[config.mk]
export PLATFORM = asap7
export DESIGN_NAME = jtpang_dmaack_flat
export DESIGN_NICKNAME = d
export VERILOG_FILES = /design/src/rtl/jtpang_dmaack_if.sv /design/src/rtl/jtpang_dmaack.sv /design/src/flat_wrapper.sv
export SDC_FILE = /design/constraint.sdc
export NUM_CORES = 1
export LEC_CHECK = 0
export BUFFER_PORTS_ARGS = -buffer_cell BUFx3_ASAP7_75t_R
export CORE_AREA = 1.5 1.5 5.6 5.8
export CORNER = TC
export CTS_CLUSTER_DIAMETER = 8
export DETAILED_ROUTE_END_ITERATION = 8
export DIE_AREA = 0 0 7.1 7.3
export PLACE_DENSITY = 0.78
export SYNTH_ARGS = -nofsm -noshare
export SYNTH_HDL_FRONTEND = slang
export SYNTH_SLANG_ARGS = --single-unit
[constraint.sdc]
# times in ps, capacitances in fF
create_clock -name clk -period 370 [get_ports clk]
set_input_delay 92.5 -clock clk [delete_from_list [all_inputs] [get_ports clk]]
set_output_delay 92.5 -clock clk [all_outputs]
set_load 2 [all_outputs]
[src/rtl/jtpang_dmaack_if.sv]
// Bus grouping for the object DMA handshake and the shared VRAM path.
// The slave modport is the jtpang_dmaack side; the master modport is the
// surroundings (object DMA, Z80 core, VRAM).
interface jtpang_dmaack_if;
  logic        busrq;
  logic        busak_n;
  logic        mreq_n;
  logic        iorq_n;
  logic [11:0] cpu_addr;
  logic        cpu_vram_cs;
  logic        cpu_wr_n;
  logic [8:0]  dma_addr;
  logic [11:0] bus_addr;
  logic        bus_vram_cs;
  logic        bus_wr_n;

  modport slave (
    input  busrq, mreq_n, iorq_n, cpu_addr, cpu_vram_cs, cpu_wr_n, dma_addr,
    output busak_n, bus_addr, bus_vram_cs, bus_wr_n
  );

  modport master (
    output busrq, mreq_n, iorq_n, cpu_addr, cpu_vram_cs, cpu_wr_n, dma_addr,
    input  busak_n, bus_addr, bus_vram_cs, bus_wr_n
  );
endinterface

[src/rtl/jtpang_dmaack.sv]
// CPU-side responder for the object DMA bus request.
// Waits for the Z80 bus to go idle, grants it (busak_n low), freezes the CPU
// clock enable and steers the VRAM address/strobes to the DMA address.
// Optional watchdog: define JTPANG_DMA_WDOG_EN to force a release after
// WDOG_MAX cpu_cen pulses in GRANT and raise the sticky dma_tout flag.
module jtpang_dmaack #(
  parameter logic [11:0] DMA_BASE = 12'h000,
  parameter logic [15:0] WDOG_MAX = 16'd8192
) (
  input  logic rst,
  input  logic clk,
  input  logic cpu_cen,
  output logic cen_gated,
  output logic dma_tout,
  jtpang_dmaack_if.slave dbus
);

  typedef enum logic [1:0] {
    ST_IDLE,
    ST_WAIT,
    ST_GRANT,
    ST_REL
  } state_t;

  state_t state_q, state_d;
  logic   busak_n_q, busak_n_d;
  logic   granted;

`ifdef JTPANG_DMA_WDOG_EN
  localparam logic [15:0] WDOG_LAST = WDOG_MAX - 16'd1;
  logic [15:0] cnt_q, cnt_d;
  logic        tout_q, tout_d;
`else
  logic unused_wdog;
  assign unused_wdog = ^WDOG_MAX;
`endif

  // Next state; everything holds unless cpu_cen is high
  always_comb begin
    state_d = state_q;
`ifdef JTPANG_DMA_WDOG_EN
    cnt_d  = cnt_q;
    tout_d = tout_q;
`endif
    if (cpu_cen) begin
      case (state_q)
        ST_IDLE: if (dbus.busrq) state_d = ST_WAIT;
        ST_WAIT: begin
          if (!dbus.busrq) begin
            state_d = ST_IDLE;
          end else if (dbus.mreq_n && dbus.iorq_n) begin
            state_d = ST_GRANT;
`ifdef JTPANG_DMA_WDOG_EN
            cnt_d = '0;
`endif
          end
        end
        ST_GRANT: begin
          if (!dbus.busrq) begin
            state_d = ST_REL;
`ifdef JTPANG_DMA_WDOG_EN
          end else if (cnt_q == WDOG_LAST) begin
            state_d = ST_REL;
            tout_d  = 1'b1;
`endif
          end
`ifdef JTPANG_DMA_WDOG_EN
          cnt_d = cnt_q + 16'd1;
`endif
        end
        ST_REL:  state_d = ST_IDLE;
        default: state_d = ST_IDLE;
      endcase
    end
    // busak_n is registered alongside the state so it falls on the GRANT entry edge
    busak_n_d = (state_d != ST_GRANT);
  end

  // State and acknowledge registers; reset acts on any clk edge
  always_ff @(posedge clk) begin
    if (rst) begin
      state_q   <= ST_IDLE;
      busak_n_q <= 1'b1;
    end else begin
      state_q   <= state_d;
      busak_n_q <= busak_n_d;
    end
  end

`ifdef JTPANG_DMA_WDOG_EN
  // Watchdog counter and sticky timeout flag
  always_ff @(posedge clk) begin
    if (rst) begin
      cnt_q  <= '0;
      tout_q <= 1'b0;
    end else begin
      cnt_q  <= cnt_d;
      tout_q <= tout_d;
    end
  end

  assign dma_tout = tout_q;
`else
  assign dma_tout = 1'b0;
`endif

  assign granted      = (state_q == ST_GRANT);
  assign dbus.busak_n = busak_n_q;

  // CPU clock gating and VRAM path steering from the registered state
  always_comb begin
    cen_gated        = cpu_cen & ~((state_q == ST_GRANT) || (state_q == ST_REL));
    dbus.bus_addr    = dbus.cpu_addr;
    dbus.bus_vram_cs = dbus.cpu_vram_cs;
    dbus.bus_wr_n    = dbus.cpu_wr_n;
    if (granted) begin
      dbus.bus_addr    = DMA_BASE | {3'b000, dbus.dma_addr};
      dbus.bus_vram_cs = 1'b1;
      dbus.bus_wr_n    = 1'b1;
    end
  end

endmodule

[src/flat_wrapper.sv]
// flat-port wrapper written by rule: the top's interface ports become plain ports
module jtpang_dmaack_flat 
#(
  parameter logic [11:0] DMA_BASE = 12'h000,
  parameter logic [15:0] WDOG_MAX = 16'd8192
)
  (rst, clk, cpu_cen, cen_gated, dma_tout, dbus_busrq, dbus_mreq_n, dbus_iorq_n, dbus_cpu_addr, dbus_cpu_vram_cs, dbus_cpu_wr_n, dbus_dma_addr, dbus_busak_n, dbus_bus_addr, dbus_bus_vram_cs, dbus_bus_wr_n);
  jtpang_dmaack_if dbus_i ();
  input  logic rst;
  input  logic clk;
  input  logic cpu_cen;
  output logic cen_gated;
  output logic dma_tout;
  input wire logic [$bits(dbus_i.busrq)-1:0] dbus_busrq;
  input wire logic [$bits(dbus_i.mreq_n)-1:0] dbus_mreq_n;
  input wire logic [$bits(dbus_i.iorq_n)-1:0] dbus_iorq_n;
  input wire logic [$bits(dbus_i.cpu_addr)-1:0] dbus_cpu_addr;
  input wire logic [$bits(dbus_i.cpu_vram_cs)-1:0] dbus_cpu_vram_cs;
  input wire logic [$bits(dbus_i.cpu_wr_n)-1:0] dbus_cpu_wr_n;
  input wire logic [$bits(dbus_i.dma_addr)-1:0] dbus_dma_addr;
  output wire logic [$bits(dbus_i.busak_n)-1:0] dbus_busak_n;
  output wire logic [$bits(dbus_i.bus_addr)-1:0] dbus_bus_addr;
  output wire logic [$bits(dbus_i.bus_vram_cs)-1:0] dbus_bus_vram_cs;
  output wire logic [$bits(dbus_i.bus_wr_n)-1:0] dbus_bus_wr_n;
  assign dbus_i.busrq = dbus_busrq;
  assign dbus_i.mreq_n = dbus_mreq_n;
  assign dbus_i.iorq_n = dbus_iorq_n;
  assign dbus_i.cpu_addr = dbus_cpu_addr;
  assign dbus_i.cpu_vram_cs = dbus_cpu_vram_cs;
  assign dbus_i.cpu_wr_n = dbus_cpu_wr_n;
  assign dbus_i.dma_addr = dbus_dma_addr;
  assign dbus_busak_n = dbus_i.busak_n;
  assign dbus_bus_addr = dbus_i.bus_addr;
  assign dbus_bus_vram_cs = dbus_i.bus_vram_cs;
  assign dbus_bus_wr_n = dbus_i.bus_wr_n;
  jtpang_dmaack #(.DMA_BASE(DMA_BASE), .WDOG_MAX(WDOG_MAX)) u_core (.rst(rst), .clk(clk), .cpu_cen(cpu_cen), .cen_gated(cen_gated), .dma_tout(dma_tout), .dbus(dbus_i));
endmodule
Word level (Yosys, flattened, before mapping)
Cells that the tools add are included.

word-level totals
  bits in registers = 3
  output and inout port bits = 17
  input bits = 29

operators by class
  reduce and logical (&&, ||, !) cells = 3
  equality and inequality tests = 4
  bitwise logic cells = 2
  multiplexer cells = 9

operator list
  cell                number
  $mux 12             1
  $mux 2              5
  $pmux 2 s4          1
  $eq 2x2->1 const B  2
  $eq 2x1->1 const B  1
  $logic_not 2->1     1
  $mux 1              2
  $ne 2x2->1 const B  1
  $and 1x1->1         1
  $logic_and 1x1->1   1
  $logic_or 1x1->1    1
  $not 1->1           1

Logic depth before layout (Yosys ltp)
Gate-level depths: netlist (run 1).

  depth in word-level cells = 6
  gate-level depth with buffers = 4

Least setup slack after synthesis (run 1)
No wires, ideal clock.

  path kind = register to output
  start = register u_core.state_q[1]
  end = output port dbus_bus_addr[3]
  path buffers = 1
  required time = 277.5 ps
  data arrival time = 156.0 ps
  cell stages (with the launch flop) = 5
  path slack = 121.5 ps
  path through = DFFHQNx1 INVx3 BUFx3 AND3x1 AO21x2

on the way
  cells in the longest elaborated chain, start to end = 2

ends and longest elaborated chain
  what                    RTL line              text
  from (decl)             jtpang_dmaack.sv:25   state_t state_q, state_d;
  from (signal assigned)  jtpang_dmaack.sv:85   state_q <= state_d;
  $eq 2x2->1              jtpang_dmaack.sv:107  assign granted = (state_q == ST_GRANT);
  $mux 12                 jtpang_dmaack.sv:116  if (granted) begin
  to (decl)               flat_wrapper.sv:22    output wire logic [$bits(dbus_i.bus_addr)-1:0] dbus_bus_addr;

Every way passes these cells.

Worst setup path after layout (run 1)
  start = register u_core.state_q[1]
  end = output port dbus_bus_addr[1]

The elaborated chain is that of the path after synthesis.

==> results of run 1 <==
==> layout make-up <==
cell class	instances	area, um^2
fill	106	6.50
inverter	5	0.248
sequential	3	0.875
clock buffer	4	0.292
timing repair buffer	45	3.94
tie	1	0.0437
multi-input combinational	36	3.63
tap	30	0.875
==> kinds of logic after synthesis <==
logic type	count (synthesis)	share of synthesized area
AO/OA/AOI/OAI	16	0.336
buffers and inverters	10	0.148
flip-flops	3	0.164
other	1	0.00820
AND/OR/NAND/NOR	20	0.344
==> flip-flops by register name, summed over array words and instances, names as in the netlist <==
name / count
u_core.dbus.busak_n: 1
u_core.state_q: 2
==> worst paths after layout <==
| check | slack, ps | depth (start not counted) | endpoint | from |
|---|---|---|---|---|
| setup / recovery | 33 | 4 | dbus_bus_addr[1] | u_core.state_q[1]$_SDFF_PP0_ |
| hold reg to reg | 90 | 3 | u_core.state_q[1]$_SDFF_PP0_ | u_core.state_q[1]$_SDFF_PP0_ |
| setup reg to reg | 160 | 3 | u_core.dbus.busak_n$_SDFF_PP1_ | u_core.state_q[1]$_SDFF_PP0_ |
| hold / removal | 86 | 2 | u_core.dbus.busak_n$_SDFF_PP1_ | rst |
==> Yosys cell counts, drive strengths merged <==
| cell type | instances | area (um^2) |
|---|---|---|
| AO21 | 11 | 1.08 |
| AO221 | 1 | 0.146 |
| OR5 | 1 | 0.117 |
| OA31 | 1 | 0.219 |
| NAND2 | 4 | 0.408 |
| NOR2 | 1 | 0.0875 |
| TIELO | 1 | 0.0437 |
| AOI21 | 1 | 0.117 |
| OA211 | 1 | 0.117 |
| AND2 | 3 | 0.262 |
| INV | 5 | 0.248 |
| OR3 | 1 | 0.0875 |
| DFFHQN | 3 | 0.875 |
| BUF | 5 | 0.539 |
| AND3 | 10 | 0.875 |
| OAI21 | 1 | 0.117 |
==> through the flow <==
step           setup slack (ps)  instance area [um^2]  hold slack [ps]
3_5_place_dp               70.3                  9.61             89.5
2_1_floorplan               122                  5.34             83.9
6_report                   32.7                  9.90             85.7
5_1_grt                    20.6                  9.90             84.2
4_1_cts                    31.7                  9.90             85.3
3_3_place_gp               75.6                  9.61             87.8
==> worst max-delay path: stages (launching register included) <==
cell and delay (ps):
DFFHQNx1 73, INVx3 28, NAND2x1 52, AO21x2 36, BUFx3 19
==> cells in the final DEF (no fill, tap or decap), types with 3 or more instances in the layout <==
cell and count:
AO21x2 8, DFFHQNx1 3, BUFx3 45, INVx1 4
AO21x1 3, AND3x1 10, BUFx2 4, AND2x2 3
NAND2x1 3
==> power by group through the flow <==
| stage | sequential (uW) | combinational, uW | clock (uW) |
|---|---|---|---|
| 6_report | 10.4 | 20.0 | 16.0 |
| 5_1_grt | 10.4 | 20.9 | 16.9 |
| 4_1_cts | 10.4 | 20.2 | 16.2 |
| 3_5_place_dp | 10.6 | 20.2 | 0 |
| 3_3_place_gp | 10.6 | 20.1 | 0 |
| 2_1_floorplan | 10.5 | 9.02 | 0 |
==> routing by layer <==
layer,global-route usage,vias up,wire length (um)
M1,-,259,-
M2,0.0798,291,62
M3,0.0776,55,72
M4,0.0341,28,24
M5,0.0365,0,29
M6,0,0,0
M7,0,-,0
==> impl_metrics.csv, run 1 <==
group,metric,value,unit
worst_setup_path,criticalPathCategory,"register to output pin",
worst_setup_path,crit_path_end_kind,"output pin",
placed_design,hpwl,165,um
floorplanning,start_util,0.325,
cts,cts_inserted_buffers,3,
final_layout,final_util,0.604,
sta,finalMaxSlewViolations,0,
worst_setup_path,start_kind,"register",
status,status,"completed",
sta,hold_viol,0,
sta,fin_crit_sh,0.912,
floorplanning,core,16.4,um^2
route,drc_errors,0,
grt,grt_max_degree,18,
route,wl_per_cell,1.52,um
final_layout,diodes,0,
cts,ctsResizeCount,0,
grt,grt_pass1_vias,627,
route,drt-initial-drc-count,23,
placed_design,place_congestion,0.481,
cts,htree_levels,1,
route,via_per_inst,5.10,
pwr,finalPower,46.4,uW
grt,grt_pass1_wl,285,um
sta,finalSetupTns,0,ps
yosys,synth_cell_types,21,
grt,overflow,0,
placed_design,io_buffers,44,
cts,cts_root_buffer,"BUFx2",
cts,worstSkewPairLatency,34,ps
floorplanning,die_w,7.10,um
pwr,p_sw_frac,0.280,
floorplanning,num_rows,15,
route,ant_nets,0,
cts,ctsHoldBuffers,0,
yosys,yosysSeqAreaShare,0.164,
sta,rsz0062_at_grt,"false",
pwr,power_frac_seq,0.223,
pwr,p_leak,0.00908,uW
cts,cts_buffer_depth,2,
hold_path,worstHoldPathType,"input pin to register",
pwr,clkPwrFrac,0.345,
sta,post-route-min-period,337,ps
pwr,vdd_ir_drop_max,1.10,mV
grt,grt_usage,0.0456,
yosys,synth_nets,79,
yosys,ys.warnings.count,1,
pwr,p_switching,13.0,uW
job,drv_cap,0,
sta,setup_violations,0,
final_layout,syn2layout_area_growth,85.5,%
placed_design,dp_cells,120,
route,totalWireLength,188,um
pwr,p_int,33.4,uW
floorplanning,die_y,7.30,um
pwr,p_per_area,4690,nW/um^2
yosys,synth-seq-cells,3,
sta,max_freq,2960,MHz
floorplanning,fp.dieArea,51.8,um^2
floorplanning,io_pins,46,
sta,worst_slew_pin_slew,87.5,ps
cts,cts_tree,"built",
route,drtPass1Iterations,2,
cts,path_clk_slew,10,ps
final_layout,drive_gt1_frac,0.681,
yosys,netlist_area,5.34,um^2
final_layout,nNetsFinal,124,
route,vias,633,
cts,cts_sinks,3,
yosys,synthCells,50,
sta,slew_headroom,0.727,
pwr,combPwrFrac,0.431,
cts,postCtsSetupBuffers,0,
yosys,avgSynthCellArea,0.107,um^2
worst_setup_path,path_max_fanout,13,
sta,finClkSkew,1.13,ps
final_layout,final_cell_count_no_fill,124,
worst_setup_path,arrival,245,ps
worst_setup_path,required,278,ps
(Power assumes the default switching activity.)
==> run 2, diff against run 1 <==
==> constraint.sdc (replaced) <==
# times in ps, capacitances in fF
create_clock -name clk -period 430 [get_ports clk]
set_input_delay 107.5 -clock clk [delete_from_list [all_inputs] [get_ports clk]]
set_output_delay 107.5 -clock clk [all_outputs]
set_load 2 [all_outputs]
==> run 2 against run 1 <==
Utilization is the same; register-to-register slack gained 57 ps; setup slack gained 43 ps; first-iteration DRC count grew 17%; global-route usage is essentially flat.
==> impl_metrics.csv, run 2 (same netlist as run 1, synthesis figures left out) <==
group,metric,value,unit
route,vias,605,
route,drc_errors,0,
sta,finalMaxSlewViolations,0,
final_layout,final_common_cell,"BUFx3",
grt,grt_max_degree,19,
job,drv_cap,0,
route,via_per_inst,4.88,
cts,htree_levels,1,
grt,grt_usage,0.0456,
cts,cts_tree,"built",
sta,hold_viol,0,
final_layout,regMostFlops,"u_core.state_q",
floorplanning,start_util,0.325,
cts,worstSkewPairLatency,35,ps
worst_setup_path,criticalPathCategory,"register to output pin",
sta,max_freq,2820,MHz
cts,path_clk_slew,10,ps
sta,setup_violations,0,
pwr,vdd_ir_drop_max,0.843,mV
final_layout,diodes,0,
route,wl_per_cell,1.52,um
worst_setup_path,path_max_fanout,13,
cts,cts_buffer_depth,2,
route,wl_m3,71,um
sta,finClkSkew,1.61,ps
floorplanning,die_w,7.10,um
route,ant_nets,0,
cts,postCtsSetupBuffers,0,
worst_setup_path,cp_slowest_cell,"DFFHQNx1",
placed_design,place_congestion,0.479,
worst_setup_path,required,323,ps
worst_setup_path,start_kind,"register",
final_layout,nNetsFinal,124,
cts,cts_sinks,3,
floorplanning,die_y,7.30,um
worst_setup_path,slowest_delay,74,ps
worst_setup_path,path_buf_inv,2,
sta,slew_headroom,0.719,
route,m2_length,63,um
floorplanning,io_pins,46,
cts,ctsHoldBuffers,0,
sta,hold_slack,87.4,ps
placed_design,placed_area,9.61,um^2
grt,grt_pass1_vias,598,
final_layout,fillers,114,
grt,grt_pass1_wl,285,um
final_layout,drive_gt1_frac,0.681,
route,drtPass1Iterations,2,
floorplanning,core,16.4,um^2
placed_design,hpwl,162,um
sta,post-route-min-period,355,ps
sta,fin_crit_sh,0.825,
worst_setup_path,cpLargestDelayFamily,"flip-flops",
cts,cts_inserted_buffers,3,
final_layout,syn2layout_area_growth,85.5,%
final_layout,largest_reg_flops,2,
final_layout,final_util,0.604,
route,totalWireLength,189,um
cts,ctsResizeCount,0,
pwr,p_per_area,4040,nW/um^2
cts,cts_root_buffer,"BUFx2",
pwr,p_leak,0.00908,uW
floorplanning,fp.dieArea,51.8,um^2
placed_design,place_ws,116,ps
worst_setup_path,crit_path_end_kind,"output pin",
floorplanning,num_rows,15,
hold_path,worstHoldPathType,"register to register",
status,status,"completed",
worst_setup_path,cp_cell_sequence,"INVx3, NAND2x1, AO21x2, BUFx3",
worst_setup_path,arrival,247,ps
final_layout,final_cell_mix,"BUFx3, AND3x1, AO21x2",
sta,worst_slew_pin_slew,90.0,ps
route,drt-initial-drc-count,27,
final_layout,post-route-cell-area,9.90,um^2
sta,rsz0062_at_grt,"false",
grt,overflow,0,
placed_design,io_buffers,44,
route,wl_m4,28,um
sta,finalSetupTns,0,ps
sta,setup_slack,75.3,ps
==> run 2: cell counts in the layout (fill, tap and decap cells not counted) <==
No cell type changed its count.
==> run 2: metrics by stage <==
stage                     power [uW]  instances
after global placement          26.4        120
after CTS                       40.4        124
after floorplan                 16.8         50
after detailed placement        26.5        120
final                           40.0        124
after global routing            41.7        124
==> run 2: power breakdown <==
| part | internal [uW] | switching [uW] |
|---|---|---|
| clock network | 9.26 | 4.59 |
| registers | 8.70 | 0.136 |
| logic | 10.8 | 6.47 |
| total | 28.8 | 11.2 |
==> run 2: metal layers <==
layer	vias up	track usage	part of all wire
M7	-	0	0
M6	0	0	0
M5	0	0.0314	0.14
M4	30	0.0381	0.15
M3	53	0.0832	0.38
M2	263	0.0743	0.33
M1	259	-	-
==> run 2: final timing paths <==
path	start	endpoint	slack, ps	depth (start not counted)
worst max-delay path	u_core.state_q[1]$_SDFF_PP0_	dbus_bus_addr[5]	75	4
worst min-delay path	u_core.state_q[0]$_SDFF_PP0_	u_core.state_q[1]$_SDFF_PP0_	87	3
worst max register to register	u_core.state_q[1]$_SDFF_PP0_	u_core.dbus.busak_n$_SDFF_PP1_	218	3
worst min register to register	u_core.state_q[0]$_SDFF_PP0_	u_core.state_q[1]$_SDFF_PP0_	87	3
==> run 2: final cells by class <==
type	instances	area [um^2]	share of cell area
sequential	3	0.875	0.0884
inverter	5	0.248	0.0250
clock buffer	4	0.292	0.0295
tap	30	0.875	0.0884
tie	1	0.0437	0.00442
multi-input combinational	36	3.63	0.367
timing repair buffer	45	3.94	0.398
==> run 2: worst register-to-register path, delay by kind of cell (launching register included) <==
family | cells | stage delay, ps
DFF | 1 | 74
AOI/OAI and AO/OA | 1 | 43
buffers and inverters | 1 | 29
and+or+nand+nor | 1 | 52
